### config.mk
export PLATFORM = ihp-sg13g2
export DESIGN_NAME = pong_score_controller
export DESIGN_NICKNAME = d
export VERILOG_FILES = /design/src/rtl/pong_score_controller.sv
export SDC_FILE = /design/constraint.sdc
export NUM_CORES = 1
export LEC_CHECK = 0
export BUFFER_PORTS_ARGS = -buffer_cell sg13g2_buf_2
export CAP_MARGIN = 20
export CORE_ASPECT_RATIO = 0.6
export CORE_MARGIN = 20
export CORE_UTILIZATION = 45
export CTS_BUF_LIST = sg13g2_buf_16
export DETAILED_ROUTE_END_ITERATION = 10
export PLACE_DENSITY = 0.78
export SETUP_SLACK_MARGIN = 0.15
export SYNTH_ARGS = -nofsm -noshare
export SYNTH_HDL_FRONTEND = slang
export SYNTH_SLANG_ARGS = --single-unit
### constraint.sdc
create_clock -name game_clk -period 6.95 [get_ports game_clk]
set_input_delay 2.085 -clock game_clk [delete_from_list [all_inputs] [get_ports game_clk]]
set_output_delay 2.085 -clock game_clk [all_outputs]
set_load 0.02 [all_outputs]
### src/rtl/pong_score_controller.sv
// Pong score controller: detects paddle hits and goals from the ball and paddle
// positions, keeps both scores, and sequences serve / play / point / game-over.
// Everything advances once per game_clk tick and all outputs are registered.
//
// state    | meaning
// ---------+--------------------------------------------------------------
// ST_IDLE  | power-up, ball held at serve position, waiting for start
// ST_SERVE | ball held for SERVE_TICKS ticks before play resumes
// ST_PLAY  | ball live, hits and goals are evaluated
// ST_POINT | one tick after a goal, decides next serve or game over
// ST_OVER  | a player reached WIN_SCORE, scores frozen until start

module pong_score_controller #(
    parameter logic [9:0] LPADDLE_X   = 10'd20,
    parameter logic [9:0] RPADDLE_X   = 10'd620,
    parameter logic [9:0] PADDLE_H    = 10'd64,
    parameter logic [9:0] GOAL_MARGIN = 10'd4,
    parameter logic [7:0] SERVE_TICKS = 8'd60,
    parameter logic [3:0] WIN_SCORE   = 4'd9
) (
    input  logic       game_clk,
    input  logic       reset,
    input  logic       start,
    input  logic [9:0] x_ball,
    input  logic [9:0] y_ball,
    input  logic       x_ball_dir,
    input  logic [4:0] width_ball,
    input  logic [4:0] height_ball,
    input  logic [9:0] x_lwall,
    input  logic [9:0] x_rwall,
    input  logic [9:0] y_lpaddle,
    input  logic [9:0] y_rpaddle,
    output logic       ball_reset,
    output logic       serve_dir,
    output logic       lpaddle_hit,
    output logic       rpaddle_hit,
    output logic [3:0] score_l,
    output logic [3:0] score_r,
    output logic       game_over,
    output logic       winner
);

    typedef enum logic [2:0] {
        ST_IDLE  = 3'd0,
        ST_SERVE = 3'd1,
        ST_PLAY  = 3'd2,
        ST_POINT = 3'd3,
        ST_OVER  = 3'd4
    } state_t;

    state_t     state_q, state_d;
    logic [7:0] serve_cnt_q, serve_cnt_d;
    logic       arm_l_q, arm_l_d;
    logic       arm_r_q, arm_r_d;
    logic       ball_reset_q, ball_reset_d;
    logic       serve_dir_q, serve_dir_d;
    logic       lpaddle_hit_q, lpaddle_hit_d;
    logic       rpaddle_hit_q, rpaddle_hit_d;
    logic [3:0] score_l_q, score_l_d;
    logic [3:0] score_r_q, score_r_d;
    logic       game_over_q, game_over_d;
    logic       winner_q, winner_d;

    // 11-bit zero-extended operands so edge sums never wrap
    logic [10:0] x_ball_e, y_ball_e, width_e, height_e;
    logic [10:0] ball_right_e, ball_bottom_e;
    logic        in_play;
    logic        l_ovl, r_ovl;
    logic        l_hit_c, r_hit_c, l_goal_c, r_goal_c;

    assign x_ball_e      = {1'b0, x_ball};
    assign y_ball_e      = {1'b0, y_ball};
    assign width_e       = {6'b0, width_ball};
    assign height_e      = {6'b0, height_ball};
    assign ball_right_e  = x_ball_e + width_e;
    assign ball_bottom_e = y_ball_e + height_e;
    assign in_play       = (state_q == ST_PLAY);

    assign l_ovl = (ball_bottom_e >= {1'b0, y_lpaddle}) &&
                   (y_ball_e <= ({1'b0, y_lpaddle} + {1'b0, PADDLE_H}));
    assign r_ovl = (ball_bottom_e >= {1'b0, y_rpaddle}) &&
                   (y_ball_e <= ({1'b0, y_rpaddle} + {1'b0, PADDLE_H}));

    // Hit gated by PLAY, so hit pulses are inherently zero in every other state
    assign l_hit_c  = in_play && !x_ball_dir && (x_ball_e <= {1'b0, LPADDLE_X}) && l_ovl && arm_l_q;
    assign r_hit_c  = in_play && x_ball_dir && (ball_right_e >= {1'b0, RPADDLE_X}) && r_ovl && arm_r_q;
    assign l_goal_c = in_play && !x_ball_dir &&
                      (x_ball_e <= ({1'b0, x_lwall} + {1'b0, GOAL_MARGIN})) && !l_hit_c;
    assign r_goal_c = in_play && x_ball_dir &&
                      ((ball_right_e + {1'b0, GOAL_MARGIN}) >= {1'b0, x_rwall}) && !r_hit_c;

    // Next-state, scoring, arming and output computation
    always_comb begin
        state_d       = state_q;
        serve_cnt_d   = serve_cnt_q;
        serve_dir_d   = serve_dir_q;
        score_l_d     = score_l_q;
        score_r_d     = score_r_q;
        game_over_d   = game_over_q;
        winner_d      = winner_q;
        lpaddle_hit_d = l_hit_c;
        rpaddle_hit_d = r_hit_c;

        // One pulse per approach: disarm on a hit, re-arm once the ball turns away
        arm_l_d = arm_l_q;
        arm_r_d = arm_r_q;
        if (l_hit_c) begin
            arm_l_d = 1'b0;
        end else if (x_ball_dir) begin
            arm_l_d = 1'b1;
        end
        if (r_hit_c) begin
            arm_r_d = 1'b0;
        end else if (!x_ball_dir) begin
            arm_r_d = 1'b1;
        end

        case (state_q)
            ST_IDLE: begin
                if (start) begin
                    state_d     = ST_SERVE;
                    serve_cnt_d = 8'd0;
                end
            end
            ST_SERVE: begin
                if (serve_cnt_q == (SERVE_TICKS - 8'd1)) begin
                    state_d     = ST_PLAY;
                    serve_cnt_d = 8'd0;
                end else begin
                    serve_cnt_d = serve_cnt_q + 8'd1;
                end
            end
            ST_PLAY: begin
                if (l_goal_c) begin
                    if (score_r_q < WIN_SCORE) begin
                        score_r_d = score_r_q + 4'd1;
                    end
                    serve_dir_d = 1'b0;
                    state_d     = ST_POINT;
                end else if (r_goal_c) begin
                    if (score_l_q < WIN_SCORE) begin
                        score_l_d = score_l_q + 4'd1;
                    end
                    serve_dir_d = 1'b1;
                    state_d     = ST_POINT;
                end
            end
            ST_POINT: begin
                arm_l_d = 1'b1;
                arm_r_d = 1'b1;
                if ((score_l_q == WIN_SCORE) || (score_r_q == WIN_SCORE)) begin
                    state_d     = ST_OVER;
                    game_over_d = 1'b1;
                    winner_d    = (score_r_q == WIN_SCORE);
                end else begin
                    state_d     = ST_SERVE;
                    serve_cnt_d = 8'd0;
                end
            end
            ST_OVER: begin
                if (start) begin
                    score_l_d   = 4'd0;
                    score_r_d   = 4'd0;
                    winner_d    = 1'b0;
                    game_over_d = 1'b0;
                    state_d     = ST_SERVE;
                    serve_cnt_d = 8'd0;
                end
            end
            default: begin
                state_d     = ST_IDLE;
                serve_cnt_d = 8'd0;
            end
        endcase

        // Ball is only released while the next state is PLAY
        ball_reset_d = (state_d != ST_PLAY);
    end

    // State and output registers, synchronous reset has top priority
    always_ff @(posedge game_clk) begin
        if (reset) begin
            state_q       <= ST_IDLE;
            serve_cnt_q   <= 8'd0;
            arm_l_q       <= 1'b1;
            arm_r_q       <= 1'b1;
            ball_reset_q  <= 1'b1;
            serve_dir_q   <= 1'b1;
            lpaddle_hit_q <= 1'b0;
            rpaddle_hit_q <= 1'b0;
            score_l_q     <= 4'd0;
            score_r_q     <= 4'd0;
            game_over_q   <= 1'b0;
            winner_q      <= 1'b0;
        end else begin
            state_q       <= state_d;
            serve_cnt_q   <= serve_cnt_d;
            arm_l_q       <= arm_l_d;
            arm_r_q       <= arm_r_d;
            ball_reset_q  <= ball_reset_d;
            serve_dir_q   <= serve_dir_d;
            lpaddle_hit_q <= lpaddle_hit_d;
            rpaddle_hit_q <= rpaddle_hit_d;
            score_l_q     <= score_l_d;
            score_r_q     <= score_r_d;
            game_over_q   <= game_over_d;
            winner_q      <= winner_d;
        end
    end

    assign ball_reset  = ball_reset_q;
    assign serve_dir   = serve_dir_q;
    assign lpaddle_hit = lpaddle_hit_q;
    assign rpaddle_hit = rpaddle_hit_q;
    assign score_l     = score_l_q;
    assign score_r     = score_r_q;
    assign game_over   = game_over_q;
    assign winner      = winner_q;

endmodule

### ihp-sg13g2_excerpts/config.mk
# From ihp-sg13g2/config.mk (excerpt)
# A value set with ?= is a default, which the design's own settings replace.
export DONT_USE_CELLS += \
sg13g2_lgcp_1 \
sg13g2_sighold \
sg13g2_slgcp_1 \
sg13g2_dfrbp_2
export IO_PLACER_V ?= Metal2
export IO_PLACER_H ?= Metal3
export MIN_ROUTING_LAYER    ?= Metal2
export MAX_ROUTING_LAYER    ?= Metal5
### ihp-sg13g2_excerpts/tech.lef
# From ihp-sg13g2/lef/sg13g2_tech.lef (excerpt)
LAYER Metal2
  TYPE ROUTING ;
  DIRECTION VERTICAL ;
  PITCH 0.48 ;
  WIDTH 0.20 ;
END Metal2
LAYER Metal3
  TYPE ROUTING ;
  DIRECTION HORIZONTAL ;
  PITCH 0.42 ;
  WIDTH 0.20 ;
END Metal3
LAYER Metal4
  TYPE ROUTING ;
  DIRECTION VERTICAL ;
  PITCH 0.48 ;
  WIDTH 0.20 ;
END Metal4
LAYER Metal5
  TYPE ROUTING ;
  DIRECTION HORIZONTAL ;
  PITCH 0.42 ;
  WIDTH 0.20 ;
END Metal5
# From ihp-sg13g2/lef/sg13g2_stdcell.lef (excerpt)
SITE CoreSite
  CLASS CORE ;
  SIZE 0.48 BY 3.78 ;
END CoreSite
### ihp-sg13g2_excerpts/setRC.tcl
# From ihp-sg13g2/setRC.tcl (excerpt)
# kohm/um and pF/um, for estimates until the routed wires are extracted.
set_layer_rc -layer Metal2 -resistance 2.53519E-03 -capacitance 1.69121E-04
set_layer_rc -layer Metal3 -resistance 1.54329E-03 -capacitance 1.82832E-04
set_layer_rc -layer Metal4 -resistance 6.31424E-04 -capacitance 1.66454E-04
set_layer_rc -layer Metal5 -resistance 6.84051E-04 -capacitance 8.57431E-05
set_wire_rc -signal -resistance 2.07259E-03 -capacitance 1.73072E-04
set_wire_rc -clock -resistance 2.48603E-03 -capacitance 1.44812E-04
### ihp-sg13g2_excerpts/cells.lib
/* An excerpt, not the whole library; the values are those that the flow read. Cells: for some kinds
   of gate, the type with the most total area after synthesis of the first run. Some cells of the
   worst setup path after layout of the first run are included. Delay tables are given for some arcs
   of that path, cut to the rows and columns near its slews and loads. Further tables are examples,
   with their first few index points only. Other cells, attributes and tables are omitted. */
/* ihp-sg13g2/lib/sg13g2_stdcell_typ_1p20V_25C.lib */
library (sg13g2_stdcell_typ_1p20V_25C) {
  delay_model : table_lookup;
  capacitive_load_unit (1,pf);
  leakage_power_unit : "1pW";
  time_unit : "1ns";
  voltage_unit : "1V";
  input_threshold_pct_fall : 50;
  input_threshold_pct_rise : 50;
  nom_temperature : 25;
  nom_voltage : 1.2;
  output_threshold_pct_fall : 50;
  output_threshold_pct_rise : 50;
  slew_lower_threshold_pct_fall : 20;
  slew_lower_threshold_pct_rise : 20;
  slew_upper_threshold_pct_fall : 80;
  slew_upper_threshold_pct_rise : 80;
  operating_conditions (sg13g2_stdcell_typ_1p20V_25C) {
    process : 1;
    temperature : 25;
    voltage : 1.2;
  }
  lu_table_template (TIMING_DELAY_7x7ds1) {
    variable_1 : input_net_transition;
    variable_2 : total_output_net_capacitance;
  }
  power_lut_template (passive_POWER_7x1ds1) {
    variable_1 : input_transition_time;
  }
  cell (sg13g2_a21oi_1) {
    area : 9.072;
    cell_leakage_power : 114.477;
    pin (Y) {
      direction : "output";
      function : "!((A1*A2)+B1)";
    }
    pin (A1) {
      direction : "input";
      capacitance : 0.00301392;
      rise_capacitance : 0.00298592;
      fall_capacitance : 0.00304192;
    }
    pin (A2) {
      direction : "input";
      capacitance : 0.00304949;
      rise_capacitance : 0.00309582;
      fall_capacitance : 0.00300316;
    }
    pin (B1) {
      direction : "input";
      capacitance : 0.00287829;
      rise_capacitance : 0.0029488;
      fall_capacitance : 0.00280779;
    }
  }
  cell (sg13g2_and4_1) {
    area : 14.5152;
    pin (X) {
      direction : "output";
      function : "(A*B*C*D)";
      timing () {
        related_pin : "B";
        timing_sense : positive_unate;
        timing_type : combinational;
        cell_fall (TIMING_DELAY_7x7ds1) {
          index_1 ("0.0186, 0.0966");
          index_2 ("0.001, 0.0234, 0.039");
          values ( \
            "0.069027, 0.126704, 0.161655", \
            "0.106531, 0.165229, 0.200373" \
          );
        }
      }
    }
    pin (A) {
      direction : "input";
      capacitance : 0.00236977;
      rise_capacitance : 0.0023564;
      fall_capacitance : 0.00238314;
    }
    pin (B) {
      direction : "input";
      capacitance : 0.00249579;
      rise_capacitance : 0.00253026;
      fall_capacitance : 0.00246131;
    }
    pin (C) {
      direction : "input";
      capacitance : 0.00249119;
      rise_capacitance : 0.00253497;
      fall_capacitance : 0.00244741;
    }
    pin (D) {
      direction : "input";
      capacitance : 0.00249915;
      rise_capacitance : 0.00255237;
      fall_capacitance : 0.00244592;
    }
  }
  cell (sg13g2_buf_2) {
    area : 9.072;
    pin (X) {
      direction : "output";
      function : "A";
      timing () {
        related_pin : "A";
        timing_sense : positive_unate;
        timing_type : combinational;
        cell_rise (TIMING_DELAY_7x7ds1) {
          index_1 ("0.0186, 0.0966, 0.174");
          index_2 ("0.001, 0.0468, 0.078");
          values ( \
            "0.0560683, 0.126202, 0.169967", \
            "0.0935084, 0.164723, 0.20844", \
            "0.117733, 0.190429, 0.234213" \
          );
        }
      }
    }
    pin (A) {
      direction : "input";
      capacitance : 0.00261926;
      rise_capacitance : 0.002663;
      fall_capacitance : 0.00257552;
    }
  }
  cell (sg13g2_dfrbpq_1) {
    area : 48.9888;
    cell_leakage_power : 510.516;
    pin (Q) {
      direction : "output";
      function : "IQ";
    }
    pin (CLK) {
      direction : "input";
      capacitance : 0.00276968;
      rise_capacitance : 0.00296935;
      fall_capacitance : 0.00253673;
      internal_power () {
        rise_power (passive_POWER_7x1ds1) {
          index_1 ("0.0186, 0.0966, 0.174");
          values ( \
            "0.0110468, 0.0106605, 0.0106869" \
          );
        }
      }
    }
    pin (D) {
      direction : "input";
      capacitance : 0.00141962;
      rise_capacitance : 0.00140953;
      fall_capacitance : 0.00142972;
    }
    pin (RESET_B) {
      direction : "input";
      capacitance : 0.00508666;
      rise_capacitance : 0.00509659;
      fall_capacitance : 0.00507838;
    }
    ff (IQ,IQN) {
      clear : "RESET_B'";
      clocked_on : "CLK";
      next_state : "D";
    }
  }
  cell (sg13g2_nor2_1) {
    area : 7.2576;
    cell_leakage_power : 82.9235;
    pin (Y) {
      direction : "output";
      function : "!(A+B)";
    }
    pin (A) {
      direction : "input";
      capacitance : 0.00304068;
      rise_capacitance : 0.00301218;
      fall_capacitance : 0.00306918;
    }
    pin (B) {
      direction : "input";
      capacitance : 0.00291906;
      rise_capacitance : 0.00299277;
      fall_capacitance : 0.00284534;
    }
  }
  cell (sg13g2_nor3_2) {
    area : 16.3296;
    pin (Y) {
      direction : "output";
      function : "!(A+B+C)";
      timing () {
        related_pin : "B";
        timing_sense : negative_unate;
        timing_type : combinational;
        cell_rise (TIMING_DELAY_7x7ds1) {
          index_1 ("0.0186, 0.0966");
          index_2 ("0.001, 0.0468, 0.078");
          values ( \
            "0.0646975, 0.269395, 0.406645", \
            "0.0892436, 0.298488, 0.43628" \
          );
        }
      }
    }
    pin (A) {
      direction : "input";
      capacitance : 0.00575969;
      rise_capacitance : 0.00569391;
      fall_capacitance : 0.00582547;
    }
    pin (B) {
      direction : "input";
      capacitance : 0.0057518;
      rise_capacitance : 0.00575015;
      fall_capacitance : 0.00575344;
    }
    pin (C) {
      direction : "input";
      capacitance : 0.00557185;
      rise_capacitance : 0.00574315;
      fall_capacitance : 0.00540054;
    }
  }
  cell (sg13g2_o21ai_1) {
    area : 9.072;
    cell_leakage_power : 126.64;
    pin (Y) {
      direction : "output";
      function : "!((A1+A2)*B1)";
      timing () {
        related_pin : "A2";
        timing_sense : negative_unate;
        timing_type : combinational;
        cell_fall (TIMING_DELAY_7x7ds1) {
          index_1 ("0.0186, 0.0966, 0.174");
          index_2 ("0.001, 0.0234");
          values ( \
            "0.0393224, 0.133673", \
            "0.0625656, 0.168741", \
            "0.0752713, 0.197652" \
          );
        }
      }
    }
    pin (A1) {
      direction : "input";
      capacitance : 0.00337155;
      rise_capacitance : 0.00346418;
      fall_capacitance : 0.00327892;
    }
    pin (A2) {
      direction : "input";
      capacitance : 0.0033406;
      rise_capacitance : 0.00352754;
      fall_capacitance : 0.00315366;
    }
    pin (B1) {
      direction : "input";
      capacitance : 0.00320963;
      rise_capacitance : 0.00329962;
      fall_capacitance : 0.00311964;
    }
  }
  cell (sg13g2_or3_1) {
    area : 12.7008;
    pin (X) {
      direction : "output";
      function : "(A+B+C)";
      timing () {
        related_pin : "A";
        timing_sense : positive_unate;
        timing_type : combinational;
        cell_fall (TIMING_DELAY_7x7ds1) {
          index_1 ("0.0186, 0.0966");
          index_2 ("0.001, 0.0234, 0.039");
          values ( \
            "0.132965, 0.207909, 0.245782", \
            "0.159973, 0.235072, 0.273302" \
          );
        }
      }
    }
    pin (A) {
      direction : "input";
      capacitance : 0.00259423;
      rise_capacitance : 0.00260481;
      fall_capacitance : 0.00258366;
    }
    pin (B) {
      direction : "input";
      capacitance : 0.00252763;
      rise_capacitance : 0.00256438;
      fall_capacitance : 0.00249088;
    }
    pin (C) {
      direction : "input";
      capacitance : 0.00240308;
      rise_capacitance : 0.00249939;
      fall_capacitance : 0.00230678;
    }
  }
}
Yosys cells after proc, flatten, opt, wreduce, memory -nomap -nowiden
Cells that the tools add are included.
{"block": "totals", "ff_bits": 27, "latch_bits": 0, "ram_bits": 0, "romBits": 0, "inputBits": 74, "output_inout_bits": 14, "elab_cells": 109, "memories": 0}
{"block": "classes", "add_sub_neg": 9, "mul": 0, "div": 0, "order_cmp": 10, "eq_ne": 18, "shift": 0, "mux": 29, "bitwise": 1, "n_reduce_logical": 30}
{"cell": "11-bit by 10-bit >= comparator with 1-bit output", "n": 3}
{"cell": "10-bit by 11-bit less-or-equal comparator with 1-bit output", "n": 3}
{"cell": "8-bit one-hot mux with 4 select lines", "n": 1}
{"cell": "4-bit two-way mux", "n": 6}
{"cell": "8-bit two-way mux", "n": 3}
{"cell": "10-bit by 5-bit adder with 11-bit output", "n": 2}
{"cell": "10-bit by 7-bit adder with 11-bit output (second input constant)", "n": 2}
{"cell": "4-bit one-hot mux with 2 select lines", "n": 2}
{"cell": "3-bit two-way mux", "n": 5}
{"cell": "1-bit logical AND", "n": 14}
{"cell": "2-bit by 1-bit != test with 1-bit output (second input constant)", "n": 6}
{"cell": "3-bit one-hot mux with 4 select lines", "n": 1}
{"cell": "10-bit by 3-bit adder with 11-bit output (second input constant)", "n": 1}
{"cell": "11-bit by 3-bit adder with 11-bit output (second input constant)", "n": 1}
{"cell": "11-bit by 10-bit >= comparator with 1-bit output (second input constant)", "n": 1}
{"cell": "10-bit by 5-bit less-or-equal comparator with 1-bit output (second input constant)", "n": 1}
{"cell": "1-bit two-way mux", "n": 9}
{"cell": "4-bit by 1-bit adder with 4-bit output (second input constant)", "n": 2}
{"cell": "8-bit by 1-bit adder with 8-bit output (second input constant)", "n": 1}
{"cell": "4-bit equality test (second input constant)", "n": 2}
{"cell": "8-bit by 6-bit equality test with 1-bit output (second input constant)", "n": 1}
{"cell": "4-bit < comparator (second input constant)", "n": 2}
{"cell": "2-bit != test (second input constant)", "n": 4}
{"cell": "2-bit nonzero test", "n": 4}
{"cell": "14 further kinds", "n": 20}

Logic depth before layout (Yosys ltp)
Gate-level depths: netlist of the first run.
{"block": "logic_depth", "word_depth": 11, "depth_mapped": 17, "ltp_nobuf": 12}

Least setup slack after synthesis of the first run
No wires, ideal clock.
{"block": "synth_timing", "kind": "in2reg", "start": "input port x_ball[2]", "end": "register ball_reset_q, in the netlist ball_reset", "setup_time_ps": 124, "arrival_time_ps": 3949, "slack_ps": 2877, "path_stages": 17, "n_path_buf": 5, "path_cell_list": "buf_4 or2_1 buf_4 and3_1 nor4_1 nor3_2 a21o_1 buf_4 nand3_1 buf_4 mux2_1 o21ai_1 or4_1 and4_1 buf_4 or3_1 or4_1"}
{"block": "synth_between", "elab_chain_cells": 11, "elab_cells_between_ends": 22, "cone_classes": "add/sub (2); order compare (4); eq/ne (1); mux (3); reduce/logical (12)"}
{"element": "start, declared", "line_no": "24", "text": "input logic [9:0] x_ball,"}
{"element": "parallel branches: the longest is 8 deep, another holds 10-bit by 5-bit adder with 11-bit output"}
{"element": "3-bit two-way mux (*)", "line_no": "134", "text": "if (l_goal_c) begin"}
{"element": "3-bit one-hot mux with 4 select lines (*)", "line_no": "118", "text": "case (state_q)"}
{"element": "3-bit by 2-bit != test with 1-bit output (*)", "line_no": "177", "text": "ball_reset_d = (state_d != ST_PLAY);"}
{"element": "end signal, assigned", "line_no": "200", "text": "ball_reset_q <= ball_reset_d;"}
{"element": "end, declared", "line_no": "55", "text": "logic ball_reset_q, ball_reset_d;"}
Mark *: on every way between the ends.
A chain may end at the register's enable or synchronous reset.

Final worst setup path of the first run
Ends and elaborated chain as after synthesis.

Use of the excerpt's cells after synthesis of the first run
{"lib_cell": "dfrbpq_1", "n": 27, "total_area_um2": 1322.7}
{"lib_cell": "o21ai_1", "n": 74, "total_area_um2": 671.3}
{"lib_cell": "nor2_1", "n": 62, "total_area_um2": 450.0}
{"lib_cell": "a21oi_1", "n": 49, "total_area_um2": 444.5}
{"lib_cell": "and4_1", "n": 8, "total_area_um2": 116.1}
{"lib_cell": "buf_2", "n": 12, "total_area_um2": 108.9}
{"lib_cell": "nor3_2", "n": 3, "total_area_um2": 49.0}
{"lib_cell": "or3_1", "n": 3, "total_area_um2": 38.1}
{"lib_cell": "other types (25)", "n": 408, "total_area_um2": 4011.1}
{"lib_cell": "all cells", "n": 646, "total_area_um2": 7211.7}

Slew, load and delay along the final worst setup path of the first run
Extracted parasitics: loads include the wires, and delays are computed at the effective capacitance, not at the whole load.
{"block": "layout_path_start", "kind": "in2reg", "port_arrival_ns": 2.0850}
{"lib_cell": "buf_2", "pins": "A -> X", "edges": "rise -> rise", "wire_delay_in_ns": 0.0000, "input_slew_ns": 0.0001, "load_pF": 0.0219, "cell_delay_ns": 0.0789}
{"lib_cell": "buf_1", "pins": "A -> X", "edges": "rise -> rise", "wire_delay_in_ns": 0.0003, "input_slew_ns": 0.0537, "load_pF": 0.0211, "cell_delay_ns": 0.1237}
{"lib_cell": "or2_1", "pins": "B -> X", "edges": "rise -> rise", "wire_delay_in_ns": 0.0002, "input_slew_ns": 0.0934, "load_pF": 0.0310, "cell_delay_ns": 0.1721}
{"lib_cell": "and3_1", "pins": "B -> X", "edges": "rise -> rise", "wire_delay_in_ns": 0.0004, "input_slew_ns": 0.1315, "load_pF": 0.0128, "cell_delay_ns": 0.1806}
{"lib_cell": "nor4_1", "pins": "C -> Y", "edges": "rise -> fall", "wire_delay_in_ns": 0.0001, "input_slew_ns": 0.0691, "load_pF": 0.0123, "cell_delay_ns": 0.0802}
{"lib_cell": "nor3_2", "pins": "B -> Y", "edges": "fall -> rise", "wire_delay_in_ns": 0.0002, "input_slew_ns": 0.0789, "load_pF": 0.0381, "cell_delay_ns": 0.2520}
{"lib_cell": "a21o_1", "pins": "B1 -> X", "edges": "rise -> rise", "wire_delay_in_ns": 0.0004, "input_slew_ns": 0.2652, "load_pF": 0.0251, "cell_delay_ns": 0.2032}
{"lib_cell": "nand3_1", "pins": "B -> Y", "edges": "rise -> fall", "wire_delay_in_ns": 0.0004, "input_slew_ns": 0.1128, "load_pF": 0.0227, "cell_delay_ns": 0.2248}
{"lib_cell": "mux2_1", "pins": "S -> X", "edges": "fall -> rise", "wire_delay_in_ns": 0.0002, "input_slew_ns": 0.2195, "load_pF": 0.0053, "cell_delay_ns": 0.1916}
{"lib_cell": "o21ai_1", "pins": "A2 -> Y", "edges": "rise -> fall", "wire_delay_in_ns": 0.0000, "input_slew_ns": 0.0408, "load_pF": 0.0038, "cell_delay_ns": 0.0582}
{"lib_cell": "or4_1", "pins": "C -> X", "edges": "fall -> fall", "wire_delay_in_ns": 0.0000, "input_slew_ns": 0.0466, "load_pF": 0.0088, "cell_delay_ns": 0.2055}
{"lib_cell": "and4_1", "pins": "B -> X", "edges": "fall -> fall", "wire_delay_in_ns": 0.0001, "input_slew_ns": 0.0586, "load_pF": 0.0261, "cell_delay_ns": 0.1525}
{"lib_cell": "or3_1", "pins": "A -> X", "edges": "fall -> fall", "wire_delay_in_ns": 0.0002, "input_slew_ns": 0.0901, "load_pF": 0.0070, "cell_delay_ns": 0.1778}
{"lib_cell": "or4_1", "pins": "D -> X", "edges": "fall -> fall", "wire_delay_in_ns": 0.0000, "input_slew_ns": 0.0449, "load_pF": 0.0021, "cell_delay_ns": 0.1537}
{"block": "layout_capture", "arrival_time_ns": 4.3423, "required_time_ns": 6.9657, "slack_ns": 2.6233}

==> flow_metrics.py, run 1 <==
metrics = {
    "status": {
        "outcome": "finished clean",
    },
    "die": {
        "die_height_um": 138.1,
        "die_width_um": 203.4,
        "core_area_um2": 15420,
        "fp.dieArea_um2": 28090,
        "tap_cells": 0,
        "floorplan.io_pins": 88,
        "num_rows": 25,
        "start_util": 0.4676,
    },
    "synthesis": {
        "mappedNetlistArea_um2": 7212,
        "synth_seq_cells": 27,
        "synthFlopType": "sg13g2_dfrbpq_1",
        "yosys.cell_types.count": 33,
        "yosys.cell_count.top_type": "sg13g2_o21ai_1",
        "post_synth_inst_count": 646,
        "synthTopCellsByArea": "sg13g2_dfrbpq_1 18%, sg13g2_o21ai_1 9.3%, sg13g2_nor2_1 6.2%",
        "yosys_warnings": 1,
        "synth_top_cells_by_count": "74 x sg13g2_o21ai_1, 62 x sg13g2_nor2_1, 54 x sg13g2_inv_1, 54 x sg13g2_nand2_1, 49 x sg13g2_a21oi_1",
        "yosysTopAreaCellShare": 0.1834,
        "syn_area_cell_um2": 11.16,
        "synth-seq-area-share": 0.1834,
        "netlist.top_cell.by_area": "sg13g2_dfrbpq_1",
    },
    "detailed_routing": {
        "finalWirelength_um": 17800,
        "drt-metal2-wl_um": 8792,
        "drt_first_pass_iters": 5,
        "detailroute.via_count": 4834,
        "drt_iter0_drc": 349,
        "wl_metal4_um": 911,
        "antenna_violating_nets_post_route": 0,
        "detail_route.drc_violations": 0,
        "maxUsedRoutingLayer": "Metal4",
        "wl_metal3_um": 8095,
        "wire_per_inst_um": 24.15,
        "viasPerCell": 6.559,
    },
    "run": {
        "timing.max_cap.violations": 0,
    },
    "sta": {
        "slew_viol_final": 0,
        "rsz0062_at_grt": "no",
        "max_freq_mhz": 231.1,
        "fin_worst_hold_slack_ns": 0.3014,
        "tightestPinTransition_ns": 0.3424,
        "timing.final.crit_share": 0.6225,
        "final.setup_skew_ns": 0.001747,
        "timing.final.setup_violations": 0,
        "finalWorstPathRequiredPeriod_ns": 4.327,
        "max_slew_headroom": 0.8634,
        "setup-tns-final_ns": 0,
        "drv_fanout": 0,
        "finalHoldViolations": 0,
    },
    "worst_hold_path": {
        "hold_path.class": "reg -> reg",
        "min_path_cells": 2,
    },
    "critical_path": {
        "rr_worst_depth": 9,
        "start_kind": "input pin",
        "cp.arrival_ns": 4.34,
        "worst-path-max-fanout": 8,
        "number_of_gates_on_the_worst_path_with_buffers_counted": 14,
        "critPathTopFamily": "simple AND/OR/NAND/NOR gates",
        "worst-endpoint-required_ns": 6.97,
        "critical_path.max_stage_delay_ns": 0.25,
        "crit_type": "in -> reg",
        "critPathCaptureType": "flip-flop",
        "cp.buffers_inverters": 2,
        "cell_with_the_largest_stage_delay_on_the_worst_path": "sg13g2_nor3_2",
        "timing.critical_path.cells": "buf_2 > buf_1 > or2_1 > and3_1 > nor4_1 > nor3_2 > a21o_1 > nand3_1 > mux2_1 > o21ai_1 > or4_1 > and4_1 > or3_1 > or4_1",
        "critical-path-top-cell-by-count": "sg13g2_or4_1",
    },
    "final_layout": {
        "nFillCells": 935,
        "post-route-cell-area_um2": 8121,
        "final_layout_size_suffix_gt1_frac": 0.1316,
        "num_antenna_cells": 0,
        "nets": 812,
        "area_growth_pct": 12.60,
    },
    "clock_tree": {
        "clock_path_buffers": 2,
        "cts_setup_buffers": 0,
        "post_cts.resized_instances": 0,
        "postCtsHoldBufs": 0,
        "cts_buffers": 5,
        "cts.sinks": 27,
        "ctsRootBufferMaster": "sg13g2_buf_16",
        "cts_htree_levels": 2,
        "tritoncts": "done",
        "clk-insertion-delay-late_ns": 0.14,
        "cts.clk_slew.worst_paths_ns": 0.02,
    },
    "global_route": {
        "maximum_number_of_pins_on_one_net_before_global_route_repair": 9,
        "grt_remaining_overflow": 0,
        "grt_pass1_wl_um": 28400,
        "track_usage": 0.08214,
        "grt_pass1_vias": 4670,
        "antenna_found_initial": 0,
    },
    "placed_design": {
        "place_congestion": 0.5175,
        "detailed_place_hpwl_um": 15050,
        "number_of_port_buffers": 87,
        "place_area_um2": 7889,
    },
    "pwr": {
        "total_power_divided_by_cell_area_nw_per_um2": 62.28,
        "vdd_drop_max_mv": 0.9616,
        "leakage_power_figure_nw": 489.0,
    },
}
## worst register-to-register path, stage by stage (launching register included)
cell and delay [ns]:
sg13g2_dfrbpq_1 0.25, sg13g2_inv_1 0.11, sg13g2_nor3_1 0.18, sg13g2_and2_1 0.16, sg13g2_and4_1 0.16, sg13g2_nand4_1 0.12
sg13g2_nor3_1 0.29, sg13g2_nor2_1 0.11, sg13g2_or3_1 0.17, sg13g2_or4_1 0.15
## cells in the final DEF, fill, tap and decap left out, types with 5 or more instances in the layout
cell type	count
sg13g2_tiehi	27
sg13g2_a221oi_1	26
sg13g2_xnor2_1	21
sg13g2_nand4_1	17
sg13g2_buf_16	5
sg13g2_a21oi_1	49
sg13g2_buf_1	20
sg13g2_nand3_1	30
sg13g2_a21o_1	23
sg13g2_buf_2	87
sg13g2_a22oi_1	15
sg13g2_dfrbpq_1	27
sg13g2_inv_1	55
sg13g2_and2_1	14
sg13g2_nor4_1	9
sg13g2_xor2_1	11
sg13g2_nor2_1	62
sg13g2_o21ai_1	74
sg13g2_nand2b_1	14
sg13g2_or4_1	5
sg13g2_and4_1	8
sg13g2_and3_1	9
sg13g2_nand3b_1	7
sg13g2_nor2b_1	15
sg13g2_nor3_1	28
sg13g2_or2_1	14
sg13g2_nand2_1	54
## final timing paths
kind                                 start         end  slack [ns]
worst min register to register   game_over   game_over        0.30
worst max register to register  state_q[1]  ball_reset        5.12
worst min-delay path             game_over   game_over        0.30
worst max-delay path             x_ball[2]  ball_reset        2.62
## cells by family (layout without fill, tap and decap cells)
group / count (synthesis) / count (layout) / synth area share
buffers and inverters: 102 / 167 / 0.1026
DFF: 27 / 27 / 0.1834
AOI/OAI and AO/OA: 188 / 188 / 0.2721
and+or+nand+nor: 293 / 293 / 0.3688
other: 1 / 27 / 0.001006
muxes: 3 / 3 / 0.007548
xor gates and xnor gates: 32 / 32 / 0.06441
## per-stage QoR
step | util | worst slack (ns) | power, mW | std cells
floorplan | - | 2.877 | 0.3154 | 672
global placement | 0.5115 | 2.674 | 0.3456 | 731
detailed placement | 0.5115 | 2.527 | 0.3523 | 731
CTS | 0.5266 | 2.674 | 0.5047 | 737
global route | 0.5266 | 2.453 | 0.5279 | 737
finish | 0.5266 | 2.623 | 0.5058 | 737
## final cells by class
| type | count | area, um2 | share of cell area |
|---|---|---|---|
| Sequential cell | 27 | 1323 | 0.1629 |
| Clock buffer | 5 | 226.8 | 0.02793 |
| Tie cell | 27 | 196.0 | 0.02413 |
| Inverter | 54 | 293.9 | 0.03619 |
| Clock inverter | 1 | 5.443 | 0.0006702 |
| Multi-Input combinational cell | 516 | 5142 | 0.6332 |
| Timing Repair Buffer | 107 | 934.4 | 0.1151 |
## state kept, by name, indices dropped and copies added, names as in the netlist
register     flops
score_r          4
serve_cnt_q      8
state_q          3
lpaddle_hit      1
game_over        1
serve_dir        1
score_l          4
ball_reset       1
winner           1
arm_l_q          1
arm_r_q          1
rpaddle_hit      1
## routing by layer
layer   track usage  vias to the layer above
Metal5            0                        -
Metal1            -                     2448
Metal3       0.1318                      207
Metal4     0.002360                        0
Metal2       0.2028                     2179
## where the power goes
part,internal (mW),switching [mW]
Sequential,0.209,0.00101
Combinational,0.0570,0.0881
Clock,0.105,0.0453
Total,0.371,0.134
Power figures use the tool's default switching activity.
==> inputs of run 2 (changes only) <==
- ABC_AREA: not set -> 1
- PLACE_DENSITY: 0.78 -> 0.82
- clock period: 6.95 -> 3.6 ns (I/O delays scaled with it)
==> run 2 against run 1 <==
Global-route usage fell by 0.54 points. Worst setup slack got worse by 2.1 ns. Sequential share of layout area rose by 2.8 points. Highest routed layer is now Metal5. Non-clock buffer count fell by 19. Largest power group unchanged. Combinational power rose by 50%. Utilization rose by 4.2 points. Synthesized area fell by 19%.
==> flow_metrics.py, run 2 <==
metrics = {
    "status": {
        "outcome": "finished clean",
    },
    "placed_design": {
        "number_of_port_buffers": 87,
        "place_area_um2": 6715,
        "detailed_place_hpwl_um": 11890,
        "place_congestion": 0.5273,
        "placed_cells_incl_taps": 658,
    },
    "die": {
        "num_rows": 22,
        "start_util": 0.4795,
        "floorplan.io_pins": 88,
        "fp.dieArea_um2": 24040,
        "die_height_um": 128.4,
        "tap_cells": 0,
        "die_width_um": 187.3,
        "core_area_um2": 12210,
    },
    "synthesis": {
        "mappedNetlistArea_um2": 5857,
        "netlist.top_cell.by_area": "sg13g2_dfrbpq_1",
        "yosysTopAreaCellShare": 0.2259,
        "synth_top_cells_by_count": "135 x sg13g2_nand2_1, 85 x sg13g2_inv_1, 43 x sg13g2_nand3_1",
        "post_synth_inst_count": 554,
        "yosys.cell_count.top_type": "sg13g2_nand2_1",
        "yosys.cell_types.count": 32,
        "yosys_warnings": 1,
        "synthTopCellsByArea": "sg13g2_dfrbpq_1 23%, sg13g2_nand2_1 17%, sg13g2_inv_1 7.9%",
        "syn_area_cell_um2": 10.57,
        "synthFlopType": "sg13g2_dfrbpq_1",
        "synth-seq-area-share": 0.2259,
        "synth_seq_cells": 27,
    },
    "final_layout": {
        "num_antenna_cells": 0,
        "post-route-cell-area_um2": 6947,
        "nets": 739,
        "layout.cells.most_common": "sg13g2_nand2_1",
        "final_layout_size_suffix_gt1_frac": 0.2093,
        "regMostFlops": "serve_cnt_q",
        "leading_cell_types_in_the_layout_fill_and_taps_excluded": "135 x sg13g2_nand2_1, 87 x sg13g2_buf_2, 86 x sg13g2_inv_1",
        "area_growth_pct": 18.62,
        "final_instance_count_excl_fillers": 664,
        "flip_flop_count_of_the_largest_register_after_layout": 8,
    },
    "clock_tree": {
        "cts_setup_buffers": 0,
        "cts_buffers": 5,
        "tritoncts": "done",
        "ctsRootBufferMaster": "sg13g2_buf_16",
        "clk-insertion-delay-late_ns": 0.14,
        "cts.sinks": 27,
        "cts_htree_levels": 2,
        "post_cts.resized_instances": 0,
        "cts.clk_slew.worst_paths_ns": 0.02,
        "postCtsHoldBufs": 0,
        "clock_path_buffers": 2,
    },
    "worst_hold_path": {
        "min_from": "serve_cnt_q[1]",
        "min_path_cells": 2,
        "hold_path.class": "reg -> reg",
        "whs_endpoint": "serve_cnt_q[1]",
    },
    "run": {
        "timing.max_cap.violations": 0,
    },
    "critical_path": {
        "critPathCaptureType": "flip-flop",
        "r2r_setup_slack_ns": 1.89,
        "worst-endpoint-required_ns": 3.61,
        "worst_reg2reg_startpoint": "state_q[1]",
        "timing.critical_path.cells": "buf_2 > nand2_2 > o21ai_1 > nand2_2 > nand2_2 > nand2_2 > nand2_2 > nand2_2 > nand2_2 > nand4_1 > xnor2_1 > nand2_1 > nand2_2 > nor2b_2 > nor2b_2 > nand2_1 > nand2_1 > nand2_2 > nand2_2 > nand3_1 > nand2_2 > nand2_2 > nand2_1 > nor2b_2",
        "critical_path.max_stage_delay_ns": 0.26,
        "start_kind": "input pin",
        "capture_instance_of_the_worst_register_to_register_path": "score_l[1]",
        "crit_type": "in -> reg",
        "critical-path-top-cell-by-count": "sg13g2_nand2_2",
        "cp.arrival_ns": 3.07,
        "worst-path-max-fanout": 5,
        "critPathTopFamily": "simple AND/OR/NAND/NOR gates",
        "cp.buffers_inverters": 1,
        "rr_worst_depth": 12,
        "cell_with_the_largest_stage_delay_on_the_worst_path": "sg13g2_nand4_1",
    },
    "global_route": {
        "grt_pass1_vias": 3731,
        "maximum_number_of_pins_on_one_net_before_global_route_repair": 9,
        "grt_remaining_overflow": 0,
        "grt_pass1_wl_um": 21890,
        "antenna_found_initial": 0,
        "track_usage": 0.07673,
    },
    "detailed_routing": {
        "wl_metal4_um": 511,
        "drt_iter0_drc": 183,
        "viasPerCell": 5.526,
        "wl_metal3_um": 6189,
        "drt-metal2-wl_um": 6914,
        "antenna_violating_nets_post_route": 0,
        "detailroute.via_count": 3669,
        "drt_first_pass_iters": 4,
        "wire_per_inst_um": 20.53,
        "finalWirelength_um": 13630,
        "detail_route.drc_violations": 0,
    },
    "sta": {
        "finalHoldViolations": 0,
        "tightestPinTransition_ns": 0.3679,
        "max_slew_headroom": 0.8533,
        "slew_viol_final": 0,
        "rsz0062_at_grt": "no",
        "max_freq_mhz": 326.7,
        "timing.final.crit_share": 0.8502,
        "final.setup_skew_ns": 0.001750,
        "finalWorstPathRequiredPeriod_ns": 3.061,
        "timing.final.setup_violations": 0,
        "setup-tns-final_ns": 0,
        "drv_fanout": 0,
    },
    "pwr": {
        "total_power_divided_by_cell_area_nw_per_um2": 131.4,
        "leakage_power_figure_nw": 363.4,
        "vdd_drop_max_mv": 3.244,
    },
}
[run 2: cell count changes after synthesis, sizes merged, moves of 18 or more]
cell	previous run	this run
buf	48	10
a21oi	50	30
a21o	23	3
nand2	54	164
nor2	62	44
o21ai	74	26
a221oi	26	0
inv	54	87
[run 2: per-stage QoR]
step | total power [mW] | hold WS, ns | worst slack, ns | utilization
floorplan | 0.5575 | 0.2783 | 0.8633 | -
global placement | 0.6133 | 0.2917 | 0.5496 | 0.5498
detailed placement | 0.6223 | 0.3004 | 0.4063 | 0.5498
CTS | 0.9154 | 0.3066 | 0.5540 | 0.5688
global route | 0.9558 | 0.3120 | 0.3059 | 0.5688
finish | 0.9127 | 0.3112 | 0.5392 | 0.5688
[run 2: power by group]
part	switching (mW)	internal [mW]
sequential	0.00149	0.403
clock	0.0866	0.203
combinational	0.128	0.0895
total	0.217	0.696
[run 2: cells by family (layout without fill, tap and decap cells)]
kind of cell / Yosys count / in the layout / synth area share
flops: 27 / 27 / 0.2259
other cells: 1 / 27 / 0.001239
buf+inv: 97 / 181 / 0.1032
compound gates: 76 / 76 / 0.1257
simple gates: 324 / 324 / 0.4722
xor+xnor: 29 / 29 / 0.07188
[run 2: worst max-delay path by stage]
| stage | from | to | slack, ns | cells past startpoint |
|---|---|---|---|---|
| after global placement | x_ball[0] | score_l[1] | 0.55 | 24 |
| after detailed placement | x_ball[0] | score_l[2] | 0.41 | 24 |
| after global routing | x_ball[0] | score_l[2] | 0.31 | 24 |
| after CTS | x_ball[0] | score_l[2] | 0.55 | 24 |
| after floorplan | x_ball[1] | score_l[2] | 0.86 | 25 |
| final | x_ball[0] | score_l[2] | 0.54 | 24 |
[run 2: tightest hold or removal path, stage by stage (launching register included)]
cell and delay [ns]:
sg13g2_dfrbpq_1 0.17, sg13g2_nor2_1 0.06, sg13g2_nor3_1 0.04
[run 2: area by class of cell]
cell class	instances	area, um2
tie	27	196.0
timing repair buffer	88	796.5
sequential	27	1323
multi-input combinational	429	3923
inverter	87	477.2
fill	709	5267
clock inverter	1	5.443
clock buffer	5	226.8
[run 2: layer usage]
metal	GRT usage	up-vias	share of wire
Metal5	0	-	0.0010
Metal1	-	1971	-
Metal4	0.002931	2	0.037
Metal2	0.1874	1593	0.51
Metal3	0.1258	103	0.45
==> inputs of run 3 (changes only) <==
- ABC_AREA: 1 -> not set
- PLACE_DENSITY: 0.82 -> 0.81
==> run 3 against run 2 <==
Total power up 6.6%. Critical path depth down 11. Non-clock buffer count up 20. Flip-flop and latch count unchanged. Sequential power about the same. Clock power about the same. First-iteration DRC count up 130%. Fmax down 7.0%. Cell count up 11%. Global-route usage up 0.67 points. Clock skew down 0.00072 ns. Largest power group unchanged. Die area up 17%.
==> flow_metrics.py, run 3 (same netlist as run 1, synthesis figures left out) <==
metrics = {
    "final_layout": {
        "leading_cell_types_in_the_layout_fill_and_taps_excluded": "87 x sg13g2_buf_2, 74 x sg13g2_o21ai_1, 62 x sg13g2_nor2_1",
        "flip_flop_count_of_the_largest_register_after_layout": 8,
        "area_growth_pct": 12.70,
        "regMostFlops": "serve_cnt_q",
        "final_layout_size_suffix_gt1_frac": 0.1314,
        "finish.utilization": 0.5271,
        "post-route-cell-area_um2": 8129,
        "num_antenna_cells": 0,
        "layout.cells.most_common": "sg13g2_buf_2",
        "nets": 813,
    },
    "pwr": {
        "netSwitchingPower_uw": 256.1,
        "leakage_power_figure_nw": 486.0,
        "sw_frac_of_total": 0.2633,
        "comb_power_share": 0.288,
        "vdd_drop_max_mv": 3.323,
        "clock_power_share": 0.296,
        "internal_cell_power_uw": 716.1,
        "total_power_divided_by_cell_area_nw_per_um2": 119.7,
        "seqPwrFrac": 0.416,
    },
    "clock_tree": {
        "cts_buffers": 5,
        "tritoncts": "done",
        "cts_setup_buffers": 0,
        "ctsRootBufferMaster": "sg13g2_buf_16",
        "cts.clk_slew.worst_paths_ns": 0.02,
        "clock_path_buffers": 2,
        "clk-insertion-delay-late_ns": 0.13,
        "cts.sinks": 27,
        "postCtsHoldBufs": 0,
        "post_cts.resized_instances": 0,
        "cts_htree_levels": 2,
    },
    "sta": {
        "rsz0062_at_grt": "no",
        "timing.final.crit_share": 0.9144,
        "max_freq_mhz": 303.8,
        "tightestPinTransition_ns": 0.3342,
        "max_slew_headroom": 0.8667,
        "finalWorstPathRequiredPeriod_ns": 3.292,
        "final.setup_skew_ns": 0.001029,
        "drv_fanout": 0,
        "setup-tns-final_ns": 0,
        "timing.final.setup_violations": 0,
        "worst_slack_ns": 0.3081,
        "slew_viol_final": 0,
        "finalHoldViolations": 0,
    },
    "detailed_routing": {
        "detailroute.via_count": 4995,
        "drt_first_pass_iters": 5,
        "wl_metal4_um": 1327,
        "drt_iter0_drc": 414,
        "finalWirelength_um": 18200,
        "detail_route.drc_violations": 0,
        "wl_metal3_um": 8185,
        "wire_per_inst_um": 24.66,
        "maxUsedRoutingLayer": "Metal5",
        "viasPerCell": 6.768,
        "antenna_violating_nets_post_route": 0,
        "drt-metal2-wl_um": 8670,
    },
    "global_route": {
        "track_usage": 0.08344,
        "grt_pass1_wl_um": 28750,
        "maximum_number_of_pins_on_one_net_before_global_route_repair": 9,
        "antenna_found_initial": 0,
        "grt_remaining_overflow": 0,
        "grt_pass1_vias": 4771,
    },
    "critical_path": {
        "timing.critical_path.cells": "buf_2 > and3_2 > o21ai_1 > xnor2_1 > nor4_1 > a21o_1 > nand3_1 > mux2_1 > o21ai_1 > or4_1 > and4_1 > or3_1 > or4_1",
        "worst-path-max-fanout": 8,
        "critPathCaptureType": "flip-flop",
        "cell_with_the_largest_stage_delay_on_the_worst_path": "sg13g2_xnor2_1",
        "critPathTopFamily": "simple AND/OR/NAND/NOR gates",
        "cp.arrival_ns": 3.31,
        "crit_type": "in -> reg",
        "start_kind": "input pin",
        "critical_path.max_stage_delay_ns": 0.26,
        "worst-endpoint-required_ns": 3.61,
        "cp.buffers_inverters": 1,
    },
    "worst_hold_path": {
        "hold_path.class": "reg -> reg",
    },
    "die": {
        "floorplan.io_pins": 88,
        "core_area_um2": 15420,
        "die_height_um": 138.1,
        "num_rows": 25,
        "die_width_um": 203.4,
        "tap_cells": 0,
        "fp.dieArea_um2": 28090,
        "start_util": 0.4676,
    },
    "placed_design": {
        "place_area_um2": 7896,
        "place_congestion": 0.5091,
        "detailedPlace.worstSlack_ns": 0.2126,
        "number_of_port_buffers": 87,
        "detailed_place_hpwl_um": 15430,
    },
    "status": {
        "outcome": "finished clean",
    },
    "run": {
        "timing.max_cap.violations": 0,
    },
}
==> run 3: cell types whose count changed in the layout (fill, tap and decap cells not counted), moves of 9 or more <==
cell,before,now
sg13g2_nor2_1,38,62
sg13g2_nor3_1,19,28
sg13g2_o21ai_1,26,74
sg13g2_nand3_1,43,30
sg13g2_a221oi_1,0,26
sg13g2_a21oi_1,29,49
sg13g2_or2_1,1,14
sg13g2_and2_1,1,14
sg13g2_nand2_2,29,0
sg13g2_nand2_1,135,54
sg13g2_inv_1,86,55
sg13g2_a21o_1,3,23
sg13g2_buf_1,1,21
sg13g2_nand4_1,5,17
==> run 3: final cells by class <==
class | count | area [um2]
sequential | 27 | 1323
fill | 947 | 7294
inverter | 54 | 293.9
tie | 27 | 196.0
multi-input combinational | 516 | 5142
timing repair buffer | 108 | 941.7
clock inverter | 1 | 5.443
clock buffer | 5 | 226.8
==> run 3: worst min-delay path, stage by stage (launching register included) <==
cell and delay (ns):
sg13g2_dfrbpq_1 0.17, sg13g2_nand2_1 0.04, sg13g2_a21oi_1 0.05
==> run 3: power groups by stage <==
stage | logic, mW | registers, mW | clock network [mW]
global route | 0.307 | 0.405 | 0.301
finish | 0.280 | 0.405 | 0.288
detailed placement | 0.271 | 0.408 | 0
CTS | 0.272 | 0.405 | 0.292
floorplan | 0.201 | 0.407 | 0
global placement | 0.258 | 0.408 | 0
==> run 3: per-layer routing <==
layer   global-route usage  up-vias
Metal3              0.1350      284
Metal2              0.2053     2258
Metal4            0.001731        2
Metal1                   -     2451
Metal5                   0        -
==> run 3: final timing paths <==
kind | startpoint | cells past startpoint | slack (ns) | endpoint
min | game_over | 2 | 0.30 | game_over
min reg2reg | game_over | 2 | 0.30 | game_over
max reg2reg | state_q[1] | 9 | 1.74 | ball_reset
max | x_ball[0] | 13 | 0.31 | ball_reset
==> run 3: metrics by stage <==
stage	hold WS [ns]	total power [mW]	cells
2_1_floorplan	0.2721	0.6088	672
3_3_place_gp	0.2903	0.6651	732
3_5_place_dp	0.2909	0.6784	732
4_1_cts	0.3004	0.9693	738
5_1_grt	0.3289	1.013	738
6_report	0.2992	0.9726	738
